File: src/rtl/packed_occupancy_grid_pkg.sv
// Shared types and address helpers for the packed occupancy grid.
// Widths are passed as arguments so one package serves every parametrisation.
package occupancy_grid_pkg;

  typedef enum logic [1:0] {
    IDLE    = 2'd0,
    RD_WAIT = 2'd1,
    WR      = 2'd2,
    CLEAR   = 2'd3
  } grid_state_e;

  function automatic int unsigned data_width(input int unsigned dw_log2);
    return 32'd1 << dw_log2;
  endfunction

  function automatic int unsigned cells_log2(input int unsigned gw_log2,
                                             input int unsigned gh_log2);
    return gw_log2 + gh_log2;
  endfunction

  function automatic int unsigned addr_width(input int unsigned gw_log2,
                                             input int unsigned gh_log2,
                                             input int unsigned dw_log2);
    return gw_log2 + gh_log2 - dw_log2;
  endfunction

  // Linear cell index is {y, x}; the upper bits select the word, the lower bits the cell.
  function automatic int unsigned cell_word(input int unsigned x, input int unsigned y,
                                            input int unsigned gw_log2,
                                            input int unsigned dw_log2);
    return ((y << gw_log2) | x) >> dw_log2;
  endfunction

  function automatic int unsigned cell_bit(input int unsigned x, input int unsigned y,
                                           input int unsigned gw_log2,
                                           input int unsigned dw_log2);
    return ((y << gw_log2) | x) & ((32'd1 << dw_log2) - 32'd1);
  endfunction

endpackage

File: src/rtl/packed_occupancy_grid.sv
// Occupancy grid front end: packs cells into BRAM words, does read-modify-write
// cell updates, a full-memory clear sweep and a running occupied-cell count.
module packed_occupancy_grid
  import occupancy_grid_pkg::*;
#(
  parameter int unsigned GRID_WIDTH_LOG2  = 6,
  parameter int unsigned GRID_HEIGHT_LOG2 = 6,
  parameter int unsigned DATA_WIDTH_LOG2  = 5,
  parameter int unsigned MEM_READ_LATENCY = 1,
  localparam int unsigned DATA_WIDTH = data_width(DATA_WIDTH_LOG2),
  localparam int unsigned ADDR_WIDTH = addr_width(GRID_WIDTH_LOG2, GRID_HEIGHT_LOG2, DATA_WIDTH_LOG2),
  localparam int unsigned CELLS_LOG2 = cells_log2(GRID_WIDTH_LOG2, GRID_HEIGHT_LOG2)
) (
  input  logic                        clk,
  input  logic                        rst,
  input  logic [GRID_WIDTH_LOG2-1:0]  cell_x_in,
  input  logic [GRID_HEIGHT_LOG2-1:0] cell_y_in,
  input  logic                        vld_in,
  output logic                        rdy,
  input  logic                        we,
  input  logic                        w_occupied,
  output logic                        vld_out,
  output logic                        r_occupied,
  input  logic                        clear_start,
  output logic                        clear_busy,
  output logic [CELLS_LOG2:0]         occupied_count,
  output logic [ADDR_WIDTH-1:0]       mem_addr,
  output logic                        mem_we,
  output logic [DATA_WIDTH-1:0]       mem_wdata,
  input  logic [DATA_WIDTH-1:0]       mem_rdata
);

  localparam int unsigned LAT_W = $clog2(MEM_READ_LATENCY + 1);
  localparam logic [CELLS_LOG2:0] MAX_COUNT = {1'b1, {CELLS_LOG2{1'b0}}};

  grid_state_e                state_q, state_d;
  logic [LAT_W-1:0]           lat_q, lat_d;
  logic [DATA_WIDTH_LOG2-1:0] bit_q, bit_d;
  logic                       we_q, we_d;
  logic                       wval_q, wval_d;
  logic                       old_q, old_d;
  logic [ADDR_WIDTH-1:0]      mem_addr_q, mem_addr_d;
  logic                       mem_we_q, mem_we_d;
  logic [DATA_WIDTH-1:0]      mem_wdata_q, mem_wdata_d;
  logic                       vld_out_q, vld_out_d;
  logic                       r_occupied_q, r_occupied_d;
  logic                       clear_busy_q, clear_busy_d;
  logic [CELLS_LOG2:0]        count_q, count_d;
  logic                       rdy_q, rdy_d;
  logic [DATA_WIDTH-1:0]      merged;

  always_comb begin
    state_d      = state_q;
    lat_d        = lat_q;
    bit_d        = bit_q;
    we_d         = we_q;
    wval_d       = wval_q;
    old_d        = old_q;
    mem_addr_d   = mem_addr_q;
    mem_we_d     = mem_we_q;
    mem_wdata_d  = mem_wdata_q;
    vld_out_d    = 1'b0;
    r_occupied_d = r_occupied_q;
    clear_busy_d = clear_busy_q;
    count_d      = count_q;
    merged       = mem_rdata;
    merged[bit_q] = wval_q;

    case (state_q)
      IDLE: begin
        if (clear_start) begin
          state_d      = CLEAR;
          mem_addr_d   = '0;
          mem_we_d     = 1'b1;
          mem_wdata_d  = '0;
          clear_busy_d = 1'b1;
        end else if (vld_in) begin
          state_d    = RD_WAIT;
          mem_addr_d = ADDR_WIDTH'(cell_word(32'(cell_x_in), 32'(cell_y_in),
                                             GRID_WIDTH_LOG2, DATA_WIDTH_LOG2));
          bit_d      = DATA_WIDTH_LOG2'(cell_bit(32'(cell_x_in), 32'(cell_y_in),
                                                 GRID_WIDTH_LOG2, DATA_WIDTH_LOG2));
          mem_we_d   = 1'b0;
          lat_d      = LAT_W'(MEM_READ_LATENCY);
          we_d       = we;
          wval_d     = w_occupied;
        end
      end
      RD_WAIT: begin
        // Counter reaching zero marks the edge at which mem_rdata is valid.
        if (lat_q != '0) begin
          lat_d = lat_q - LAT_W'(1);
        end else begin
          old_d = mem_rdata[bit_q];
          if (we_q) begin
            state_d     = WR;
            mem_we_d    = 1'b1;
            mem_wdata_d = merged;
          end else begin
            state_d      = IDLE;
            r_occupied_d = mem_rdata[bit_q];
            vld_out_d    = 1'b1;
          end
        end
      end
      WR: begin
        state_d      = IDLE;
        mem_we_d     = 1'b0;
        r_occupied_d = old_q;
        vld_out_d    = 1'b1;
        if (!old_q && wval_q && count_q != MAX_COUNT) begin
          count_d = count_q + 1'b1;
        end else if (old_q && !wval_q && count_q != '0) begin
          count_d = count_q - 1'b1;
        end
      end
      CLEAR: begin
        if (mem_addr_q == '1) begin
          state_d      = IDLE;
          mem_we_d     = 1'b0;
          clear_busy_d = 1'b0;
          count_d      = '0;
        end else begin
          mem_addr_d = mem_addr_q + ADDR_WIDTH'(1);
        end
      end
      default: state_d = IDLE;
    endcase

    rdy_d = (state_d == IDLE);
  end

  always_ff @(posedge clk or posedge rst) begin
    if (rst) begin
      state_q      <= IDLE;
      lat_q        <= '0;
      bit_q        <= '0;
      we_q         <= 1'b0;
      wval_q       <= 1'b0;
      old_q        <= 1'b0;
      mem_addr_q   <= '0;
      mem_we_q     <= 1'b0;
      mem_wdata_q  <= '0;
      vld_out_q    <= 1'b0;
      r_occupied_q <= 1'b0;
      clear_busy_q <= 1'b0;
      count_q      <= '0;
      rdy_q        <= 1'b1;
    end else begin
      state_q      <= state_d;
      lat_q        <= lat_d;
      bit_q        <= bit_d;
      we_q         <= we_d;
      wval_q       <= wval_d;
      old_q        <= old_d;
      mem_addr_q   <= mem_addr_d;
      mem_we_q     <= mem_we_d;
      mem_wdata_q  <= mem_wdata_d;
      vld_out_q    <= vld_out_d;
      r_occupied_q <= r_occupied_d;
      clear_busy_q <= clear_busy_d;
      count_q      <= count_d;
      rdy_q        <= rdy_d;
    end
  end

  assign rdy            = rdy_q;
  assign vld_out        = vld_out_q;
  assign r_occupied     = r_occupied_q;
  assign clear_busy     = clear_busy_q;
  assign occupied_count = count_q;
  assign mem_addr       = mem_addr_q;
  assign mem_we         = mem_we_q;
  assign mem_wdata      = mem_wdata_q;

endmodule

File: config.mk
export PLATFORM = ihp-sg13g2
export DESIGN_NAME = packed_occupancy_grid
export DESIGN_NICKNAME = d
export VERILOG_FILES = /design/src/rtl/packed_occupancy_grid_pkg.sv /design/src/rtl/packed_occupancy_grid.sv
export SDC_FILE = /design/constraint.sdc
export NUM_CORES = 1
export LEC_CHECK = 0
export BUFFER_PORTS_ARGS = -buffer_cell sg13g2_buf_2
export CORE_AREA = 20 20 139 142
export CTS_CLUSTER_SIZE = 6
export DETAILED_ROUTE_END_ITERATION = 8
export DIE_AREA = 0 0 159 162
export PLACE_DENSITY = 0.81
export SLEW_MARGIN = 20
export SYNTH_ARGS = -nofsm -noshare
export SYNTH_HDL_FRONTEND = slang
export SYNTH_SLANG_ARGS = --single-unit
File: constraint.sdc
create_clock -name clk -period 2.2 [get_ports clk]
set_input_delay 0.22 -clock clk [delete_from_list [all_inputs] [get_ports clk]]
set_output_delay 0.22 -clock clk [all_outputs]
set_load 0.02 [all_outputs]
======== Yosys cells after proc, flatten, opt, wreduce, memory -nomap -nowiden ========
Cells that the tools add are included.
storage, ports and cells
  bits of input ports ..................... 50
  logic and storage cells ................. 102
  output and inout port bits .............. 57
  register bits ........................... 68
operators by class
  add/sub/neg operators ................... 4
  multiplexer cells ....................... 41
  eq/ne operators ......................... 15
  bitwise gates (word level) .............. 3
  order comparisons ....................... 2
  reductions and logical operators ........ 23
operators by type and width
  cell                                                        number
  two-way mux 32 bit                                          3
  one-hot mux 32 bit (2 select lines)                         1
  two-way mux 13 bit                                          3
  bitwise mux 32 bit                                          1
  one-hot mux 13 bit (2 select lines)                         1
  two-way mux 7 bit                                           3
  AND reduction 3 bit                                         6
  != test 2 bit, second input constant                        8
  two-way mux 1 bit                                           15
  one-hot mux 7 bit (2 select lines)                          1
  adder 13 x 1 -> 13 bit, second input constant               1
  != test 13 bit, second input constant                       1
  nonzero test 13 bit                                         1
  subtractor 13 x 1 -> 13 bit, second input constant          1
  bitwise OR 12 x 6 -> 12 bit                                 1
  two-way mux 2 bit                                           5
  one-hot mux 1 bit (2 select lines)                          4
  one-hot mux 2 bit (4 select lines)                          1
  AND reduction 4 bit                                         2
  nonzero test 2 bit                                          4
  adder 7 x 1 -> 7 bit, second input constant                 1
  == test 7 bit, second input constant                        1
  less-than comparator 5 x 6 -> 1 bit, second input constant  1
  != test 3 bit, second input constant                        2
  12 further kinds                                            20

======== Depth between registers and ports, before layout ========
Gate-level depths: netlist of the first run.
  depth in word-level cells ............... 8
  depth in mapped cells ................... 9
  gate-level depth less buffers ........... 6

======== Worst setup path before layout of the first run ========
No wires, ideal clock.
  path kind ............................... reg2reg
  from .................................... reg count_q[4], in the netlist occupied_count[4]
  to ...................................... reg count_q[12], in the netlist occupied_count[12]
  setup time .............................. 0.120 ns
  cell stages (with the launch flop) ...... 9
  arrival time ............................ 1.216 ns
  clock period less this slack ............ 1.336 ns
  path slack .............................. 0.864 ns
  data required time ...................... 2.080 ns
  path buffers ............................ 2
  cells stage by stage .................... dfrbpq_1 -> buf_8 -> nor4_2 -> nand4_1 -> nand2_2 -> buf_8 -> a21oi_2 -> or3_1 -> a21oi_2
on the way
  longest elaborated chain between the ends .. 4
  elaborated cells on any way between the ends .. 11
  classes of those cells .................. 2 x add/sub; 2 x eq/ne; 3 x mux; 4 x reduce/logical
ends and longest elaborated chain
  item                                                                               RTL line                      source
  start, declared                                                                    packed_occupancy_grid.sv:48   logic [CELLS_LOG2:0] count_q, count_d;
  start signal, assigned                                                             packed_occupancy_grid.sv:162  count_q <= count_d;
  subtractor 13 x 1 -> 13 bit, or another cell as far along                          packed_occupancy_grid.sv:114  count_d = count_q - 1'b1;
  two-way mux 13 bit, or another cell as far along                                   packed_occupancy_grid.sv:113  end else if (old_q && !wval_q && count_q != '0) begin
  two-way mux 13 bit / != test 3 bit (equally long branches)                         n/a
  one-hot mux 13 bit (2 select lines) / AND reduction 3 bit (equally long branches)  n/a
Parallel ways exist; a longest one is shown, timed or not. The select of a mux whose other input is x is not followed.
A chain may end at the register's enable or synchronous reset.

======== Worst setup path in the final report of the first run ========
  from .................................... reg count_q[5], in the netlist occupied_count[5]
  to ...................................... reg count_q[6], in the netlist occupied_count[6]
Same word-level chain as after synthesis.

==> impl_metrics.json, run 1 <==
{
  "grt_max_degree": 17,
  "die_x_um": 159,
  "vias": 3926,
  "rsz0062_at_grt": "false",
  "layout-drive-gt1-share": 0.2137,
  "num_antenna_cells": 0,
  "power.leakage_nw": 356.0,
  "dp_hpwl_um": 13580,
  "clkLatencyLatePin_ns": 0.33,
  "clock_skew_ns": 0.005921,
  "switching_share": 0.1545,
  "maxSlewViolCount": 0,
  "ant_nets": 0,
  "whs_path_depth": 2,
  "wl_per_cell_um": 27.69,
  "dpl_cell_area_um2": 8584,
  "cts_setup_buffers": 0,
  "status": "complete, but fails checks",
  "dr.pass1.iters": 4,
  "p_int_mw": 2.255,
  "seq_area_frac_synth": 0.4295,
  "violations": "max-fanout violations",
  "ir_worst_vdd_mv": 3.786,
  "start_kind": "flop",
  "cp.depth": 7,
  "p_seq_frac": 0.617,
  "netlist_instances": 490,
  "grt_overflow": 0,
  "clock-sinks": 68,
  "criticalPathCategory": "reg2reg",
  "core-area_um2": 13890,
  "slowest_stage": "o21ai_1",
  "drv_cap": 0,
  "hold_viol": 0,
  "postSynthAreaPerCell_um2": 15.83,
  "timing.fmax_mhz": 587.8,
  "io_pins": 107,
  "synth.most_common_cell": "dfrbpq_1",
  "synth_top_area_cell": "dfrbpq_1",
  "synth_top_cell_area_share": 0.4295,
  "reg2reg_slack_ns": 0.50,
  "ys_types": 35,
  "drt-initial-drc-count": 252,
  "critPathTopFamily": "simple AND/OR/NAND/NOR gates",
  "synth_area_leaders": "dfrbpq_1, mux2_1, a22oi_1",
  "setup_viol": 0,
  "n_tap_cell": 0,
  "ys_warn_count": 1,
  "finalCriticalPeriod_ns": 1.701,
  "cp_slowest_stage_delay_ns": 0.32,
  "cts_root_buffer": "buf_4",
  "syn_area_um2": 7758,
  "grt_pass1_vias": 3941,
  "grt_pass1_wl_um": 26760,
  "drc": 0,
  "final_cell_area_um2": 9041,
  "grt_antenna_before_repair": 0,
  "p_clk_frac": 0.350,
  "rows": 31,
  "worstMarginPinSlew_ns": 0.3789,
  "start_util": 0.5584,
  "track_usage": 0.09209,
  "total_power_mw": 2.667,
  "cp_data_arrival_time_ns": 1.90,
  "reg2regPathDepth": 7,
  "cts_resized": 0,
  "cts_tree": "done",
  "synth_ff_type": "dfrbpq_1",
  "crit_chain": "nor4_2 -> nand3_1 -> o21ai_1 -> and2_1 -> buf_1 -> nor2_1 -> a22oi_1",
  "combPwrFrac": 0.034,
  "htreeDepth": 4,
  "syn_to_final_growth_pct": 16.53,
  "power_density_nw_per_um2": 295.0,
  "end_kind": "flop",
  "gp_congestion": 0.6094,
  "cts_inserted_buffers": 17,
  "fin_crit_sh": 0.7733,
  "fin_nets": 667,
  "tns_ns": 0,
  "synth-seq-cells": 68,
  "critPathMaxFanout": 8,
  "dieArea_um2": 25760,
  "viasPerCell": 6.262,
  "drt-total-wl_um": 17360,
  "path_buf_inv": 1,
  "cts.reportedPaths.clkPinSlew_ns": 0.03,
  "switching_power_mw": 0.4122,
  "die_h_um": 162,
  "min_path_type": "in2reg",
  "synth_common_cells": "dfrbpq_1, inv_1, a22oi_1",
  "drv_fanout": 1,
  "synth_nets": 540,
  "fill_cells": 714,
  "io_buffer_count": 106,
  "postCtsHoldBufs": 0,
  "slew_headroom": 0.8489,
  "cp.required_ns": 2.40,
  "cts_buffer_depth": 2
}
-- final timing paths --
kind                                   start                 to
max reg2reg                occupied_count[5]  occupied_count[6]
min reg2reg                      mem_addr[2]        mem_addr[2]
max                        occupied_count[5]  occupied_count[6]
min                             cell_x_in[0]           bit_q[0]
max in group asynchronous                rst           bit_q[3]
min in group asynchronous                rst       mem_wdata[0]
-- cell type report --
| type | instances | area, µm² | area share |
|---|---|---|---|
| flip-flops and latches | 68 | 3331 | 0.3685 |
| clock buffers | 17 | 391.9 | 0.04335 |
| repair buffers | 151 | 1288 | 0.1425 |
| inverters | 54 | 295.7 | 0.03271 |
| multi-input cells | 325 | 3669 | 0.4058 |
| clock inverters | 12 | 65.32 | 0.007225 |
-- flip-flops by register name, indices dropped and copies added (netlist names) --
signal / flops
state_q: 2
bit_q: 5
mem_addr: 7
old_q: 1
clear_busy: 1
wval_q: 1
r_occupied: 1
rdy: 1
we_q: 1
lat_q: 1
occupied_count: 13
mem_we: 1
vld_out: 1
mem_wdata: 32
-- cells in the final DEF (no fill, tap or decap), drive strengths merged --
| cell | count |
|---|---|
| a21o | 4 |
| a21oi | 21 |
| a221oi | 2 |
| a22oi | 51 |
| and2 | 9 |
| and3 | 4 |
| and4 | 2 |
| buf | 168 |
| dfrbpq | 68 |
| inv | 66 |
| mux2 | 40 |
| mux4 | 8 |
| nand2 | 30 |
| nand2b | 15 |
| nand3 | 14 |
| nand3b | 3 |
| nand4 | 4 |
| nor2 | 47 |
| nor2b | 14 |
| nor3 | 10 |
| nor4 | 5 |
| o21ai | 29 |
| or2 | 4 |
| or3 | 6 |
| xnor2 | 1 |
| xor2 | 2 |
-- layer usage --
layer,GRT usage,vias up,wire (µm)
Metal3,0.1409,126,7606
Metal4,0.0003576,3,637
Metal1,-,2010,-
Metal2,0.2399,1787,9102
Metal5,0,-,17
-- power by group through the flow --
stage,combinational [mW],sequential [mW],clock (mW)
finish,0.0900,1.64,0.933
global route,0.0961,1.64,1.02
CTS,0.0895,1.64,0.951
detailed placement,0.0882,1.66,0
global placement,0.0858,1.66,0
floorplan,0.0401,1.66,0
-- per-stage QoR --
| stage | hold WS, ns | instances | util | setup slack, ns |
|---|---|---|---|---|
| 6_report | 0.08025 | 627 | 0.6508 | 0.4986 |
| 5_1_grt | 0.04788 | 627 | 0.6508 | 0.3683 |
| 3_5_place_dp | 0.2907 | 598 | 0.6179 | 0.5622 |
| 3_3_place_gp | 0.2847 | 598 | 0.6179 | 0.6631 |
| 2_1_floorplan | 0.2906 | 490 | - | 0.5845 |
| 4_1_cts | 0.06402 | 627 | 0.6508 | 0.5425 |
-- kinds of logic after synthesis --
family | after synthesis | share of synthesized area
and+or+nand+nor | 167 | 0.1906
buffers and inverters | 97 | 0.09778
AOI/OAI and AO/OA | 107 | 0.1436
DFF | 68 | 0.4295
xor gates and xnor gates | 3 | 0.005614
muxes | 48 | 0.1329
(Power assumes the default switching activity.)
==> run 2: changes to the inputs <==
--- a/config.mk
+++ b/config.mk
@@ -5,12 +5,13 @@
 export SDC_FILE = /design/constraint.sdc
 export NUM_CORES = 1
 export LEC_CHECK = 0
+export ABC_AREA = 1
 export BUFFER_PORTS_ARGS = -buffer_cell sg13g2_buf_2
-export CORE_AREA = 20 20 139 142
+export CORE_AREA = 20 20 137 140
 export CTS_CLUSTER_SIZE = 6
 export DETAILED_ROUTE_END_ITERATION = 8
-export DIE_AREA = 0 0 159 162
-export PLACE_DENSITY = 0.81
+export DIE_AREA = 0 0 157 160
+export PLACE_DENSITY = 0.8
 export SLEW_MARGIN = 20
 export SYNTH_ARGS = -nofsm -noshare
 export SYNTH_HDL_FRONTEND = slang
==> constraint.sdc (replaced) <==
create_clock -name clk -period 1.59 [get_ports clk]
set_input_delay 0.159 -clock clk [delete_from_list [all_inputs] [get_ports clk]]
set_output_delay 0.159 -clock clk [all_outputs]
set_load 0.02 [all_outputs]
==> run 2 against run 1 <==
The run ends with max-fanout violations, negative setup slack unresolved. Clock power up 38%. Combinational power rose to 53 times the previous value. Via count rose by 23%. Highest routed layer unchanged.
==> impl_metrics.json, run 2 <==
{
  "status": "complete, but fails checks",
  "violations": "max-fanout violations, negative setup slack",
  "grt_pass1_vias": 4597,
  "synth_top_area_cell": "dfrbpq_1",
  "dp_hpwl_um": 14530,
  "htreeDepth": 4,
  "postSynthAreaPerCell_um2": 13.56,
  "cts_root_buffer": "buf_4",
  "reg2reg_slack_ns": -0.24,
  "synth-seq-cells": 68,
  "total_power_mw": 9.738,
  "finalCriticalPeriod_ns": 1.826,
  "fin_nets": 823,
  "end_kind": "flop",
  "whs_ns": 0.03078,
  "maxSlewViolCount": 0,
  "cts_inserted_buffers": 17,
  "timing.fmax_mhz": 547.5,
  "final_core_util": 0.7114,
  "synth_ff_type": "dfrbpq_1",
  "start_util": 0.5368,
  "synth.most_common_cell": "nand2_1",
  "layout-drive-gt1-share": 0.2503,
  "min_to": "bit_q[1]",
  "drt-total-wl_um": 19370,
  "die_x_um": 157,
  "slowest_stage": "dfrbpq_2",
  "criticalPathCategory": "reg2reg",
  "wl_per_cell_um": 24.74,
  "start_kind": "flop",
  "switching_share": 0.3863,
  "p_clk_frac": 0.133,
  "path_buf_inv": 1,
  "min_path_type": "in2reg",
  "ys_warn_count": 1,
  "num_antenna_cells": 0,
  "synth_common_cells": "nand2_1, a21oi_1, dfrbpq_1",
  "layout_setup_ws_ns": -0.2364,
  "dieArea_um2": 25120,
  "worstMarginPinSlew_ns": 0.3569,
  "power_density_nw_per_um2": 1001,
  "synth_compound_area_frac": 0.2024,
  "placed_cells": 721,
  "drt-initial-drc-count": 426,
  "synthSimpleGateAreaFrac": 0.2654,
  "cts_buffer_depth": 2,
  "clkLatencyLatePin_ns": 0.33,
  "grt_pass1_wl_um": 30050,
  "tns_ns": -1.095,
  "r2r_end": "occupied_count[12]",
  "critPathMaxFanout": 5,
  "syn_to_final_growth_pct": 32.52,
  "crit_chain": "nor2_2 -> nand2_2 -> nor2_2 -> nand2_2 -> nand2_2 -> buf_1 -> nor2_1 -> nor2_1 -> nand3_1 -> nand2_2 -> nand3_1 -> nand2_2 -> nand3_1 -> nand2_2 -> nand3_1 -> nand2_2 -> nand2_2 -> nand2_1 -> nor2b_2",
  "cts.reportedPaths.clkPinSlew_ns": 0.03,
  "track_usage": 0.1049,
  "dpl_cell_area_um2": 8867,
  "setup_viol": 7,
  "cp_data_arrival_time_ns": 2.04,
  "r2r-start": "occupied_count[5]",
  "cts_tree": "done",
  "power.leakage_nw": 310.6,
  "seq_area_frac_synth": 0.4541,
  "synth_comb_area_leader": "simple AND/OR/NAND/NOR gates",
  "ant_nets": 0,
  "final_cell_mix": "buf_2, buf_1, nand2_1, inv_1",
  "layout_commonest_cell": "buf_2",
  "drv_fanout": 1,
  "grt_max_degree": 17,
  "final_cell_area_um2": 9723,
  "dr.pass1.iters": 5,
  "gp_congestion": 0.5521,
  "clock_skew_ns": 0.004396,
  "crit_path_frequent_cell": "nand2_2",
  "cp_slowest_stage_delay_ns": 0.19,
  "synthMuxAreaShare": 0.004946,
  "fill_cells": 648,
  "dp_slack_ns": -0.09786,
  "critPathTopFamily": "simple AND/OR/NAND/NOR gates",
  "fin_cells": 783,
  "ys_types": 25,
  "grt_overflow": 0,
  "rsz0062_at_grt": "true",
  "synth_top_cell_area_share": 0.4541,
  "clock-sinks": 68,
  "grt_antenna_before_repair": 0,
  "min_from": "cell_x_in[1]",
  "core-area_um2": 13670,
  "synth_nets": 591,
  "viasPerCell": 6.149,
  "slew_headroom": 0.8577,
  "reg2regPathDepth": 19,
  "die_h_um": 160,
  "cp.required_ns": 1.80,
  "rows": 31,
  "io_pins": 107,
  "hold_viol": 0,
  "io_buffer_count": 106,
  "whs_path_depth": 3,
  "synth-xor-area-share": 0.001978,
  "fin_crit_sh": 1.149,
  "largest_reg_flops": 32,
  "p_seq_frac": 0.382,
  "combPwrFrac": 0.485,
  "vias": 4815,
  "p_int_mw": 5.976,
  "ir_worst_vdd_mv": 22.45,
  "netlist_instances": 541,
  "syn_area_um2": 7337,
  "synth_area_leaders": "dfrbpq_1, a21oi_1, nand2_1",
  "drc": 0,
  "n_tap_cell": 0,
  "drv_cap": 0,
  "switching_power_mw": 3.762
}
run 2: cell types whose count changed in the layout (fill, tap and decap cells not counted), sizes merged, moves of 7 or more:
cell and delta:
a22oi -30, buf +80, mux4 -8, and2 -9, nor2b -11, nand3 +30
nand2 +66, nor3 +7, a21oi +53, mux2 -38, o21ai +31
run 2: power groups by stage:
stage | registers, mW | clock network, mW | logic, mW
detailed placement | 3.72 | 0 | 4.09
floorplan | 4.04 | 0 | 2.17
global placement | 3.70 | 0 | 3.96
CTS | 3.70 | 1.30 | 4.49
global route | 3.77 | 1.38 | 5.21
finish | 3.72 | 1.29 | 4.73
run 2: timing repair:
action,CTS,global route
pin swaps,6,8
hold endpoints to repair,4,2
cloned,0,0
hold buffers,4,2
endpoints found under the setup margin,4,16
gates resized for setup,13,18
setup buffers,28,8
run 2: cell families (layout without fill, tap and decap cells):
| family | Yosys count | count (layout) |
|---|---|---|
| AND/OR/NAND/NOR | 229 | 229 |
| AO/OA/AOI/OAI | 157 | 157 |
| buffers and inverters | 84 | 326 |
| flip-flops | 68 | 68 |
| multiplexers | 2 | 2 |
| XOR/XNOR | 1 | 1 |
run 2: metal layers:
layer   GRT usage  routed length, µm
Metal3     0.1520               8026
Metal5          0                  7
Metal4   0.002328               1278
Metal2     0.2785              10060
run 2: worst max-delay path by stage:
stage / from / endpoint / slack [ns] / depth (start not counted)
after global routing: occupied_count[5] / occupied_count[12] / -0.33 / 19
after CTS: occupied_count[11] / occupied_count[12] / -0.08 / 20
after floorplan: occupied_count[7] / occupied_count[12] / -0.06 / 20
final: occupied_count[5] / occupied_count[12] / -0.24 / 19
after detailed placement: occupied_count[7] / occupied_count[11] / -0.1 / 18
after global placement: occupied_count[7] / occupied_count[12] / -0.02 / 20
run 2: final cells by class:
cell class	instances	area, µm²	share of cell area
multi-input cells	389	3553	0.3654
flip-flops and latches	68	3337	0.3432
repair buffers	237	2041	0.2099
clock buffers	17	391.9	0.04031
inverters	60	335.7	0.03452
clock inverters	12	65.32	0.006718
run 2: worst min-delay path: stages:
cell and delay (ns):
buf_2 0.06, nor2_1 0.04, a21oi_1 0.04
